[config.mk]
export PLATFORM = ihp-sg13g2
export DESIGN_NAME = seg7_cnt_display
export DESIGN_NICKNAME = d
export VERILOG_FILES = /design/src/rtl/seg7_cnt_display.sv
export SDC_FILE = /design/constraint.sdc
export NUM_CORES = 1
export LEC_CHECK = 0
export ABC_CLOCK_PERIOD_IN_PS = 3900
export BUFFER_PORTS_ARGS = -buffer_cell sg13g2_buf_2
export CORE_ASPECT_RATIO = 0.8
export CORE_MARGIN = 20
export CORE_UTILIZATION = 55
export DETAILED_ROUTE_END_ITERATION = 16
export GPL_TIMING_DRIVEN = 1
export PLACE_DENSITY = 0.84
export SLEW_MARGIN = 20
export SYNTH_ARGS = -nofsm -noshare
export SYNTH_HDL_FRONTEND = slang
export SYNTH_SLANG_ARGS = --single-unit
export TNS_END_PERCENT = 10
[constraint.sdc]
create_clock -name clk -period 3.9 [get_ports clk]
set_clock_uncertainty 0.15 [all_clocks]
set_input_delay 0.585 -clock clk [delete_from_list [all_inputs] [get_ports clk]]
set_output_delay 0.585 -clock clk [all_outputs]
set_load 0.01 [all_outputs]
[src/rtl/seg7_cnt_display.sv]
// Two-digit multiplexed 7-segment driver for a 6-bit count (0..63).
// Latency: 9 cycles from a cnt change to the new digit on seg (detect, 6 shifts, load, output register).
// No backpressure: cnt changes seen while busy are picked up once the current conversion finishes.
//
// Ports:
//   clk      system clock, all state on rising edge
//   rst      asynchronous active-high reset
//   cnt      binary value to display (0..63)
//   disp_en  1 = drive digits, 0 = all anodes off (timing keeps running)
//   seg      cathodes {g,f,e,d,c,b,a}, active-low, registered
//   dp       decimal point, active-low, registered, always off
//   an       anodes, active-low, registered, an[0] = rightmost digit
//   busy     high while a binary-to-BCD conversion is running
module seg7_cnt_display #(
    parameter int REFRESH_DIV = 100000
) (
    input  logic       clk,
    input  logic       rst,
    input  logic [5:0] cnt,
    input  logic       disp_en,
    output logic [6:0] seg,
    output logic       dp,
    output logic [3:0] an,
    output logic       busy
);

    localparam int PW = (REFRESH_DIV > 1) ? $clog2(REFRESH_DIV) : 1;
    localparam logic [PW-1:0] PRESC_TC = PW'(REFRESH_DIV - 1);

    typedef enum logic [1:0] {
        IDLE  = 2'd0,
        SHIFT = 2'd1,
        DONE  = 2'd2
    } state_t;

    state_t        state;
    state_t        state_nxt;

    logic [5:0]    last_cnt;
    logic [5:0]    cap;       // value under conversion, kept intact for last_cnt
    logic [5:0]    bin;       // binary half of the double-dabble shift register
    logic [3:0]    bcd_t;
    logic [3:0]    bcd_o;
    logic [3:0]    adj_t;
    logic [3:0]    adj_o;
    logic [2:0]    iter;
    logic [3:0]    tens;
    logic [3:0]    ones;

    logic [PW-1:0] presc;
    logic [1:0]    slot;

    logic [3:0]    an_d;
    logic [6:0]    seg_d;

    function automatic logic [6:0] encode(input logic [3:0] d);
        logic [6:0] s;
        s = 7'b1111111;
        case (d)
            4'd0: s = 7'b1000000;
            4'd1: s = 7'b1111001;
            4'd2: s = 7'b0100100;
            4'd3: s = 7'b0110000;
            4'd4: s = 7'b0011001;
            4'd5: s = 7'b0010010;
            4'd6: s = 7'b0000010;
            4'd7: s = 7'b1111000;
            4'd8: s = 7'b0000000;
            4'd9: s = 7'b0010000;
            default: s = 7'b1111111;
        endcase
        return s;
    endfunction

    // ---------------- conversion FSM ----------------
    always_ff @(posedge clk or posedge rst) begin
        if (rst) begin
            state <= IDLE;
        end else begin
            state <= state_nxt;
        end
    end

    always_comb begin
        state_nxt = state;
        case (state)
            IDLE:    if (cnt != last_cnt) state_nxt = SHIFT;
            SHIFT:   if (iter == 3'd5) state_nxt = DONE;
            DONE:    state_nxt = IDLE;
            default: state_nxt = IDLE;
        endcase
    end

    assign busy = (state != IDLE);

    // Double-dabble correction: a nibble >= 5 would overflow past 9 when doubled.
    always_comb begin
        adj_t = (bcd_t >= 4'd5) ? bcd_t + 4'd3 : bcd_t;
        adj_o = (bcd_o >= 4'd5) ? bcd_o + 4'd3 : bcd_o;
    end

    always_ff @(posedge clk or posedge rst) begin
        if (rst) begin
            last_cnt <= 6'd0;
            cap      <= 6'd0;
            bin      <= 6'd0;
            bcd_t    <= 4'd0;
            bcd_o    <= 4'd0;
            iter     <= 3'd0;
            tens     <= 4'd0;
            ones     <= 4'd0;
        end else begin
            case (state)
                IDLE: begin
                    if (cnt != last_cnt) begin
                        cap   <= cnt;
                        bin   <= cnt;
                        bcd_t <= 4'd0;
                        bcd_o <= 4'd0;
                        iter  <= 3'd0;
                    end
                end
                SHIFT: begin
                    {bcd_t, bcd_o, bin} <= {adj_t, adj_o, bin} << 1;
                    iter                <= iter + 3'd1;
                end
                DONE: begin
                    tens     <= bcd_t;
                    ones     <= bcd_o;
                    last_cnt <= cap;
                end
                default: ;
            endcase
        end
    end

    // ---------------- refresh timing ----------------
    always_ff @(posedge clk or posedge rst) begin
        if (rst) begin
            presc <= '0;
            slot  <= 2'd0;
        end else if (presc == PRESC_TC) begin
            presc <= '0;
            slot  <= slot + 2'd1;
        end else begin
            presc <= presc + 1'b1;
        end
    end

    // Slots 2 and 3 stay dark so each digit always gets a 1/4 duty cycle.
    always_comb begin
        an_d  = 4'b1111;
        seg_d = 7'b1111111;
        if (disp_en) begin
            case (slot)
                2'd0: begin
                    an_d  = 4'b1110;
                    seg_d = encode(ones);
                end
                2'd1: begin
                    if (tens != 4'd0) begin
                        an_d  = 4'b1101;
                        seg_d = encode(tens);
                    end
                end
                default: ;
            endcase
        end
    end

    always_ff @(posedge clk or posedge rst) begin
        if (rst) begin
            an  <= 4'b1111;
            seg <= 7'b1111111;
            dp  <= 1'b1;
        end else begin
            an  <= an_d;
            seg <= seg_d;
            dp  <= 1'b1;
        end
    end

endmodule

# Word level (Yosys, flattened, before mapping)
# Memories as Yosys holds them, arrays and structs flattened.
# Cells that the tools add are included.
classes:
  magnitude_cmp: 2
  addsub: 5
  n_mux: 19
  n_reduce_logical: 8
  eq_ne: 8
ops:
  columns: ["op", "count"]
  rows:
  - ["adder 17 x 1 -> 17 bit, second input constant", 1]
  - ["equality test 17 bit, second input constant", 1]
  - ["2-to-1 mux 17 bit", 1]
  - ["one-hot mux 4 bit (2 select lines)", 2]
  - ["2-to-1 mux 7 bit", 2]
  - ["one-hot mux 7 bit (2 select lines)", 1]
  - ["one-hot mux 6 bit (2 select lines)", 1]
  - ["greater-or-equal comparator 4 x 3 -> 1 bit, second input constant", 2]
  - ["2-to-1 mux 2 bit", 4]
  - ["2-to-1 mux 4 bit", 2]
  - ["one-hot mux 2 bit (2 select lines)", 2]
  - ["2-to-1 mux 3 bit", 2]
  - ["2-to-1 mux 6 bit", 1]
  - ["!= test 6 bit", 1]
  - ["one-hot mux 3 bit (2 select lines)", 1]
  - ["AND reduction 2 bit", 3]
  - ["adder 4 x 2 -> 4 bit, second input constant", 1]
  - ["equality test 2 x 1 -> 1 bit, second input constant", 2]
  - ["zero test 2 bit", 2]
  - ["!= test 2 bit, second input constant", 2]
  - ["nonzero test 2 bit", 2]
  - ["nonzero test 4 bit", 1]
  - ["adder 3 x 1 -> 3 bit, second input constant", 1]
  - ["adder 3 x 2 -> 3 bit, second input constant", 1]
  - ["3 further kinds", 3]
word_totals:
  mem_bits_ro: 224
  in_bits: 9
  word_cells: 57
  ff_bits: 69
  n_memories: 2
mem_list:
  columns: ["name", "words", "width", "rd", "rd_clocked_by_memory_dff", "write_ports", "line", "text"]
  rows:
  - ["(no name shown)", 16, 7, 1, 0, 0, "59", "case (d)"]
  - ["(no name shown)", 16, 7, 1, 0, 0, "59", null]

# Depth between registers and ports, before layout
# Gate-level depths: netlist (run 1).
logic_depth:
  word_depth: 4
  depth_mapped: 6

# Worst setup path before layout (run 1)
# Ideal clock, no wire load.
synth_timing:
  kind: "input-to-reg"
  startpoint: "input cnt[5]"
  endpoint: "register cap[0]"
  required_time_ns: 3.628
  path_stages: 5
  t_arrival_ns: 1.256
  n_path_buf: 1
  slack_ns: 2.373
  setup_ns: 0.122
  path_cell_list: "xnor2_1 > nand4_1 > o21ai_1 > buf_2 > mux2_1"
synth_between:
  elab_chain_cells: 2
synth_lines:
  columns: ["element", "line", "text"]
  rows:
  - ["start: declaration", "19", "input logic [5:0] cnt,"]
  - ["!= test 6 bit", "115", "if (cnt != last_cnt) begin"]
  - ["AND reduction 2 bit (no source line)", null, null]
  - ["end signal: assignment", "116", "cap <= cnt;"]
  - ["end: declaration", "40", "logic [5:0] cap;"]
# No other way between the ends.
# A chain may end at the register's enable or synchronous reset.

# Worst setup path in the final report (run 1)
layout_timing:
  startpoint: "register state[1]"
  endpoint: "output busy"
layout_between:
  elab_chain_cells: 1
layout_lines:
  columns: ["element", "line", "text"]
  rows:
  - ["start: declaration", "36", "state_t state;"]
  - ["start signal: assignment", "80", "state <= state_nxt;"]
  - ["nonzero test 2 bit", "94", "assign busy = (state != IDLE);"]
  - ["end: declaration", "24", "output logic busy"]
# No other way between the ends.

==> run_results.csv, run 1 <==
group,metric,value,unit
run_status,status,"finished with violations",
run_status,violations,"max-fanout violations",
placement,io_buffers,18,
floorplanning,rows,24,
worst_setup_path,r2r_cells,5,
worst_hold_path,min_path_cells,1,
floorplanning,initial_utilization,0.578,
clock_network,clock_latency,340,ps
logic_synthesis,synth_top_area_cell,"dfrbpq_1",
grt,antenna_found_initial,0,
worst_setup_path,ff2ff_setup_slack,2150,ps
placement,globalplace.congestion,0.513,
worst_hold_path,hold_path_end,"slot[0]",
floorplanning,die_w,159,um
detailed_routing,drt_iter0_drc,151,
worst_setup_path,crit_slowest_cell,"nor2_1",
timing,finalSetupViolCount,0,
clock_network,cts_tree,"done",
run,drv_cap,0,
grt,gr-total-overflow,0,
clock_network,postCtsSetupBuffers,0,
worst_setup_path,r2r_end,"tens[2]",
clock_network,cts_resized,0,
detailed_routing,route.detailed.drc,0,
logic_synthesis,ys.flop_type,"dfrbpq_1",
logic_synthesis,ys_seq_area_frac,0.528,
logic_synthesis,yosysMostFrequentCell,"dfrbpq_1",
timing,max_slew.worst_pin.slew,448,ps
logic_synthesis,synthCells,360,
grt,grt_max_degree,17,
finish,seqCellArea,3280,um^2
grt,grt_pass1_vias,2700,
logic_synthesis,ys_ff_latch,67,
timing,rsz0062_at_grt,"false",
worst_setup_path,end_kind,"primary output",
worst_setup_path,crit_path_start,"state[1]",
timing,fmax,541,MHz
logic_synthesis,syn_area_per_cell,17.3,um^2
worst_hold_path,worstHoldStart,"slot[0]",
timing,finalSetupTns,0,ps
pwr,power.leakage,283,nW
detailed_routing,firstDrtPassIters,4,
timing,min_period_over_period,0.474,
grt,grt_pass1_wl,15.6,mm
worst_setup_path,reg2reg_from,"state[1]",
finish,syn_to_final_growth,10.8,%
floorplanning,die_height,135,um
floorplanning,die-area,21500,um^2
timing,finalCriticalPeriod,1850,ps
logic_synthesis,synth.area.top_cells,"dfrbpq_1, mux2_1, o21ai_1",
logic_synthesis,synth_common_cells,"dfrbpq_1, o21ai_1, inv_1, nor2_1, mux2_1",
worst_setup_path,cpPeakStageDelay,260,ps
logic_synthesis,syn-cell-area,6210,um^2
finish,antenna-diode-count,0,
clock_network,htreeDepth,4,
finish,nets,413,
worst_setup_path,crit_chain,"buf_1, nor2_1, inv_1, buf_2",
placement,dp_hpwl,6.78,mm
pwr,peakVddDrop,2.28,mV
clock_network,cts.path.max_buffers,2,
detailed_routing,ant_nets,0,
floorplanning,num_tap_cells,0,
worst_setup_path,cp.required,3160,ps
worst_hold_path,hp-class,"reg -> reg",
timing,slew_headroom,0.821,
detailed_routing,vias,2613,
finish,fillers,525,
pwr,power.total,0.00229,W
logic_synthesis,yosysWarnings,1,
detailed_routing,detail_route.wirelength,9.25,mm
worst_setup_path,start_kind,"flip-flop",
logic_synthesis,synth.distinct_cells,29,
floorplanning,ios,22,
worst_setup_path,path_max_fanout,7,
timing,drv_slew,0,
clock_network,cts_sinks,67,
pwr,power_density,333,nW/um^2
detailed_routing,viasPerCell,6.30,
finish,drive_gt1_frac,0.0892,
timing,hold_viol_final,0,
floorplanning,core,10800,um^2
clock_network,clock-root-buffer,"buf_4",
timing,drv_fanout,1,
clock_network,ctsHoldBuffers,0,
detailed_routing,wl_per_cell,22.3,um
clock_network,cts_buffers,17,
finish,multi_input_area,2590,um^2
worst_setup_path,arrival,1110,ps
logic_synthesis,synth_top_area_frac,0.528,
clock_network,path_clk_slew,30,ps
worst_setup_path,crit_type,"reg -> out",
grt,grtUsageTotal,0.0637,
[how the worst max path moves through the flow]
stage              to  depth (start not counted)
6_report         busy                          4
4_1_cts          busy                          4
3_5_place_dp   cap[1]                          5
2_1_floorplan   an[0]                          1
3_3_place_gp   cap[4]                          5
5_1_grt          busy                          4
[placed cells by master, fill, tap and decap left out, types with 7 or more instances in the layout]
cell type,netlist,final
nand2_1,17,17
inv_1,33,46
and4_1,8,8
dfrbpq_1,67,67
or4_1,7,7
buf_8,0,16
a22oi_1,7,7
nand3_1,14,14
buf_1,17,25
nor3_1,11,11
nor2_1,21,21
and2_1,14,14
nor2b_1,11,11
o21ai_1,36,36
xnor2_1,17,17
mux2_1,20,20
buf_2,3,18
a21oi_1,14,14
[layout make-up]
type                       count  share of cell area
sequential                    67               0.477
clock inverter                13              0.0103
inverter                      33              0.0261
multi-input combinational    239               0.377
timing repair buffer          43              0.0501
clock buffer                  17              0.0569
tie                            3             0.00316
[critical path, delay by kind of cell, from the launching register on]
| kind | cells | cell delay [ps] |
|---|---|---|
| flip-flops | 1 | 200 |
| AND/OR/NAND/NOR | 1 | 260 |
| buffers and inverters | 3 | 320 |
[power by group]
part | total (W) | internal (W) | switching [W]
clock | 0.000515 | 0.000319 | 0.000196
sequential | 0.00129 | 0.00119 | 0.000100
combinational | 0.000483 | 0.000223 | 0.000260
[cells by family (layout without fill, tap and decap cells)]
logic type,after synthesis,after routing,synth area share
AND/OR/NAND/NOR,131,131,0.203
flip-flops,67,67,0.528
AO/OA/AOI/OAI,65,65,0.102
buffers and inverters,53,106,0.0532
XOR/XNOR,23,23,0.0537
multiplexers,20,20,0.0584
other,1,3,0.00117
[flip-flops by register name, summed over array words and instances (netlist names), 6 cells and up]
name	cells
bin	6
cap	6
last_cnt	6
presc	17
seg	7
[per-stage QoR]
step	area [um^2]	utilization	instances	hold slack [ps]	setup slack (ps)
2_1_floorplan	6230	-	362	113	1790
3_3_place_gp	6420	0.597	385	126	1990
3_5_place_dp	6420	0.597	385	128	1880
4_1_cts	6880	0.640	415	141	2030
5_1_grt	6880	0.640	415	166	1950
6_report	6880	0.640	415	138	2050
[routing by layer]
metal	global-route usage	routed length, um	vias up
Metal4	0.000221	172	0
Metal2	0.153	4620	1193
Metal5	0	0	-
Metal1	-	-	1382
Metal3	0.108	4460	38
No activity file was read; power rests on OpenSTA's default activity.
==> run 2: changes to the inputs <==
--- a/config.mk
+++ b/config.mk
@@ -5,14 +5,15 @@
 export SDC_FILE = /design/constraint.sdc
 export NUM_CORES = 1
 export LEC_CHECK = 0
-export ABC_CLOCK_PERIOD_IN_PS = 3900
+export ABC_AREA = 1
+export ABC_CLOCK_PERIOD_IN_PS = 1500
 export BUFFER_PORTS_ARGS = -buffer_cell sg13g2_buf_2
 export CORE_ASPECT_RATIO = 0.8
 export CORE_MARGIN = 20
-export CORE_UTILIZATION = 55
+export CORE_UTILIZATION = 53
 export DETAILED_ROUTE_END_ITERATION = 16
 export GPL_TIMING_DRIVEN = 1
-export PLACE_DENSITY = 0.84
+export PLACE_DENSITY = 0.85
 export SLEW_MARGIN = 20
 export SYNTH_ARGS = -nofsm -noshare
 export SYNTH_HDL_FRONTEND = slang
==> constraint.sdc (replaced) <==
create_clock -name clk -period 1.5 [get_ports clk]
set_clock_uncertainty 0.15 [all_clocks]
set_input_delay 0.225 -clock clk [delete_from_list [all_inputs] [get_ports clk]]
set_output_delay 0.225 -clock clk [all_outputs]
set_load 0.01 [all_outputs]
==> run_results.csv, run 2 <==
group,metric,value,unit
run_status,status,"finished with violations",
run_status,violations,"max-fanout violations",
timing,max_slew.worst_pin.slew,362,ps
finish,largest_reg_flops,17,
detailed_routing,dr_wl_metal4,286,um
worst_setup_path,crit_type,"reg -> reg",
worst_setup_path,cp.required,1560,ps
finish,final_common_cell,"inv_1",
worst_hold_path,hp-class,"reg -> reg",
timing,hold_viol_final,0,
placement,dpl_worst_slack,7.84,ps
pwr,switching_share,0.243,
worst_setup_path,cpPeakStageDelay,190,ps
grt,grt_max_degree,17,
logic_synthesis,synth.distinct_cells,26,
logic_synthesis,synth_top_area_frac,0.578,
detailed_routing,wl_metal3,3.88,mm
pwr,pwr-share-comb,0.197,
worst_setup_path,end_kind,"flip-flop",
clock_network,clock_latency,330,ps
detailed_routing,viasPerCell,5.76,
clock_network,cts_buffers,17,
pwr,p_int,0.00449,W
grt,grtUsageTotal,0.0599,
detailed_routing,wl_per_cell,19.4,um
worst_setup_path,path_buf_inv,0,
finish,largest-register,"presc",
finish,syn_to_final_growth,17.7,%
placement,io_buffers,18,
timing,finalCriticalPeriod,1470,ps
pwr,power_density,886,nW/um^2
clock_network,htreeDepth,4,
run,drv_cap,0,
timing,drv_slew,0,
placement,numPlacedInstances,397,
finish,nets,441,
pwr,p_sw,0.00144,W
floorplanning,die_w,156,um
worst_setup_path,arrival,1540,ps
floorplanning,die_height,133,um
clock_network,cts.path.max_buffers,2,
finish,antenna-diode-count,0,
floorplanning,core,10000,um^2
logic_synthesis,ys_seq_area_frac,0.578,
logic_synthesis,synthCells,357,
grt,antenna_found_initial,0,
detailed_routing,detail_route.wirelength,8.59,mm
timing,slew_headroom,0.856,
worst_setup_path,crit_slowest_cell,"dfrbpq_2",
floorplanning,initial_utilization,0.567,
timing,rsz0062_at_grt,"true",
floorplanning,rows,23,
detailed_routing,route.detailed.drc,0,
clock_network,cts_tree,"done",
detailed_routing,drt_iter0_drc,164,
logic_synthesis,ys_ff_latch,67,
grt,grt_pass1_vias,2533,
grt,grt_pass1_wl,14.3,mm
finish,drive_gt1_frac,0.124,
detailed_routing,ant_nets,0,
logic_synthesis,yosysMostFrequentCell,"dfrbpq_1",
detailed_routing,firstDrtPassIters,4,
timing,fmax,678,MHz
floorplanning,ios,22,
detailed_routing,drt-metal2-wl,4.42,mm
logic_synthesis,synth_common_cells,"dfrbpq_1, inv_1, nand2_1, o21ai_1, nor2_1",
detailed_routing,top_layer,"Metal5",
grt,gr-total-overflow,0,
pwr,p_clk_frac,0.225,
logic_synthesis,syn-cell-area,5680,um^2
finish,fin_cells,443,
placement,dp_hpwl,6.41,mm
logic_synthesis,yosysWarnings,1,
finish,layout_common_cells,"inv_1, dfrbpq_1, nand2_1, o21ai_1, nor2_1",
pwr,seq_power_share,0.577,
finish,reg.largest.list,"presc (17), seg (7)",
pwr,peakVddDrop,13.8,mV
clock_network,cts_sinks,67,
placement,globalplace.congestion,0.498,
timing,timing.final.ws_setup,25.7,ps
timing,finalSetupTns,0,ps
clock_network,path_clk_slew,30,ps
detailed_routing,vias,2551,
worst_setup_path,critPathTopFamily,"simple AND/OR/NAND/NOR gates",
logic_synthesis,syn_area_per_cell,15.9,um^2
timing,drv_fanout,1,
clock_network,clock-root-buffer,"buf_4",
logic_synthesis,ys.flop_type,"dfrbpq_1",
logic_synthesis,synth_top_area_cell,"dfrbpq_1",
pwr,power.leakage,247,nW
worst_setup_path,crit_chain,"nand2_2, nor3_2, nand4_1, nor3_2, nand4_1, nor3_2, nand2_2, nand2_2, nor2b_2",
floorplanning,die-area,20600,um^2
logic_synthesis,synth.area.top_cells,"dfrbpq_1, o21ai_1, inv_1",
worst_setup_path,path_max_fanout,4,
timing,finalSetupViolCount,0,
timing,min_period_over_period,0.983,
worst_setup_path,start_kind,"flip-flop",
floorplanning,num_tap_cells,0,
[run 2: worst register-to-register path: cells and delay by family (launching register included)]
family        cells  stage delay (ps)
simple gates      9             1020
flops             1              190
[run 2: timing repair]
action | CTS | global route
resized for setup | 0 | 7
pin swaps | 1 | 7
hold endpoints to repair | 15 | 0
setup buffers | 3 | 5
hold buffers | 8 | 0
gates cloned | 0 | 0
setup endpoints to repair | 1 | 19
[run 2: power by group through the flow]
| stage | logic [W] | registers, W | clock network, W |
|---|---|---|---|
| finish | 0.00117 | 0.00342 | 0.00133 |
| global route | 0.00134 | 0.00346 | 0.00143 |
| CTS | 0.00117 | 0.00342 | 0.00135 |
| detailed placement | 0.00114 | 0.00344 | 0 |
| global placement | 0.00108 | 0.00342 | 0 |
| floorplan | 0.000852 | 0.00337 | 0 |
[run 2: cell families (layout without fill, tap and decap cells)]
group | Yosys count | count (layout) | synth area share
buf+inv | 74 | 158 | 0.0735
flops | 67 | 67 | 0.578
xor+xnor | 10 | 10 | 0.0256
other cells | 1 | 3 | 0.00128
simple gates | 124 | 124 | 0.184
compound gates | 78 | 78 | 0.128
mux | 3 | 3 | 0.00959
[run 2: metal layers]
layer   vias up  track usage
Metal4        4            0
Metal1     1361            -
Metal2     1116        0.145
Metal5        -            0
Metal3       70       0.0997
[run 2: final cells by class]
cell class                      count  area [um^2]
Timing Repair Buffer               62          573
Multi-Input combinational cell    215         1980
Sequential cell                    67         3290
Tie cell                            3         21.8
Inverter                           66          361
Fill cell                         493         3330
Clock inverter                     13         70.8
Clock buffer                       17          392
[run 2: stage by stage]
stage	cell area, um^2	power [W]	hold slack, ps	util
after floorplan	5690	0.00422	108	-
after global placement	6010	0.00450	119	0.601
after detailed placement	6010	0.00458	120	0.601
after CTS	6630	0.00594	130	0.662
after global routing	6680	0.00623	150	0.667
final	6680	0.00592	141	0.667
[run 2: worst paths after layout]
path,slack [ps],startpoint,end,cells after the start
min in group asynchronous,390,rst,presc[2],3
worst min-delay path,140,bin[5],bcd_o[0],2
worst max-delay path,30,presc[1],presc[16],9
worst max register to register,30,presc[1],presc[16],9
worst min register to register,140,bin[5],bcd_o[0],2
max in group asynchronous,400,rst,last_cnt[2],5
==> run 3: changes to the inputs <==
--- a/config.mk
+++ b/config.mk
@@ -9,7 +9,7 @@
 export ABC_CLOCK_PERIOD_IN_PS = 1500
 export BUFFER_PORTS_ARGS = -buffer_cell sg13g2_buf_2
 export CORE_ASPECT_RATIO = 0.8
-export CORE_MARGIN = 20
+export CORE_MARGIN = 22
 export CORE_UTILIZATION = 53
 export DETAILED_ROUTE_END_ITERATION = 16
 export GPL_TIMING_DRIVEN = 1
==> run_results.csv, run 3 (synthesis gave the netlist of run 2 again) <==
group,metric,value,unit
finish,nets,432,
grt,gr-total-overflow,0,
worst_setup_path,crit_path_start,"presc[0]",
timing,drv_fanout,1,
detailed_routing,vias,2509,
grt,grt_pass1_wl,14.1,mm
timing,finalSetupTns,0,ps
finish,drive_gt1_frac,0.115,
clock_network,clock-root-buffer,"buf_4",
worst_setup_path,arrival,1510,ps
run_status,status,"finished with violations",
timing,rsz0062_at_grt,"true",
finish,fillers,546,
finish,largest-register,"presc",
placement,globalplace.congestion,0.504,
worst_setup_path,ff2ff_setup_slack,50,ps
detailed_routing,firstDrtPassIters,4,
grt,grt_max_degree,17,
detailed_routing,ant_nets,0,
placement,dp_hpwl,6.42,mm
timing,max_slew.worst_pin.slew,357,ps
clock_network,clock_latency,330,ps
floorplanning,num_tap_cells,0,
worst_setup_path,r2r_end,"presc[16]",
floorplanning,ios,22,
finish,multi_input_area,1980,um^2
worst_hold_path,hp-class,"reg -> reg",
floorplanning,initial_utilization,0.543,
grt,antenna_found_initial,0,
detailed_routing,detail_route.wirelength,8.45,mm
grt,grtUsageTotal,0.0576,
floorplanning,die_w,160,um
finish,syn_to_final_growth,16.7,%
detailed_routing,viasPerCell,5.78,
finish,largest_reg_flops,17,
finish,seqCellArea,3290,um^2
detailed_routing,wl_per_cell,19.5,um
finish,final_common_cell,"inv_1",
worst_setup_path,path_max_fanout,4,
floorplanning,rows,24,
finish,post-route-util,0.634,
timing,fmax,690,MHz
pwr,power_density,893,nW/um^2
worst_setup_path,end_kind,"flip-flop",
clock_network,cts_tree,"done",
clock_network,cts.path.max_buffers,2,
detailed_routing,route.detailed.drc,0,
timing,min_period_over_period,0.966,
clock_network,htreeDepth,4,
placement,place_area,6010,um^2
run_status,violations,"max-fanout violations",
timing,slew_headroom,0.858,
floorplanning,die_height,137,um
finish,layout_common_cells,"inv_1, dfrbpq_1, nand2_1, o21ai_1, nor2_1",
worst_setup_path,worstSetupEndpoint,"presc[16]",
clock_network,cts_sinks,67,
timing,drv_slew,0,
floorplanning,die-area,21800,um^2
finish,reg.largest.list,"presc (17), seg (7)",
detailed_routing,drt_iter0_drc,127,
worst_setup_path,reg2reg_from,"presc[0]",
floorplanning,core,10500,um^2
worst_setup_path,start_kind,"flip-flop",
pwr,power.leakage,275,nW
clock_network,cts_buffers,17,
timing,hold_viol_final,0,
worst_setup_path,crit_type,"reg -> reg",
timing,finalSetupViolCount,0,
clock_network,path_clk_slew,30,ps
worst_setup_path,r2r_cells,9,
run,drv_cap,0,
placement,io_buffers,18,
grt,grt_pass1_vias,2451,
worst_setup_path,cp.required,1560,ps
pwr,peakVddDrop,6.37,mV
finish,antenna-diode-count,0,
finish,design_area,6620,um^2
timing,finalCriticalPeriod,1450,ps
==> run 3: cell types whose count changed in the layout (fill, tap and decap cells not counted) <==
cell,previous run,this run
dfrbpq_2,3,2
nand2_2,3,4
buf_2,24,19
buf_8,16,17
nand2_1,46,45
buf_1,29,24
nor2_1,31,32
dfrbpq_1,64,65
nor2_2,2,1
==> run 3: critical path: stages, from the launching register on <==
cell and delay, ps:
dfrbpq_2 200, nand2_2 70, nor3_2 90, nand4_1 170, nor3_2 110, nand4_1 160, nor3_2 170, nand2_2 90
nand2_2 40, nor2b_2 90
==> run 3: per-stage QoR <==
step	setup slack [ps]	total power (W)	std cells	hold WS, ps
2_1_floorplan	-1.05	0.00422	359	108
3_3_place_gp	92.8	0.00451	395	121
3_5_place_dp	61.5	0.00459	395	126
4_1_cts	48.0	0.00594	433	135
5_1_grt	-66.2	0.00622	434	127
6_report	51.2	0.00591	434	112
==> run 3: worst min-delay path by stage <==
stage,from,to,cells after the start
2_1_floorplan,presc[1],presc[1],1
3_3_place_gp,presc[0],presc[0],1
3_5_place_dp,presc[0],presc[0],1
4_1_cts,presc[0],presc[0],1
5_1_grt,presc[0],presc[0],1
6_report,presc[0],presc[0],1
==> run 3: layout make-up <==
cell class	count	area share
timing repair buffer	53	0.0778
tie	3	0.00329
clock buffer	17	0.0592
multi-input combinational	215	0.298
clock inverter	13	0.0107
sequential	67	0.496
inverter	66	0.0545
==> run 3: repair_timing <==
action                                 in CTS  in global routing
endpoints found under the hold margin      12                  0
resized for setup                           0                  5
hold buffers                                8                  0
setup buffers                               0                  1
setup endpoints to repair                   0                 16
==> run 3: where the power goes <==
part / switching, W / total [W] / internal (W)
Clock: 0.000496 / 0.00132 / 0.000828
Sequential: 0.000229 / 0.00342 / 0.00319
Combinational: 0.000704 / 0.00117 / 0.000468
Total: 0.00143 / 0.00591 / 0.00449
==> run 3: metal layers <==
metal   vias to the layer above  track usage  routed length (um)
Metal1                     1351            -                   -
Metal3                       53       0.0924                3750
Metal2                     1105        0.146                4490
Metal5                        -            0                   0
Metal4                        0            0                 213
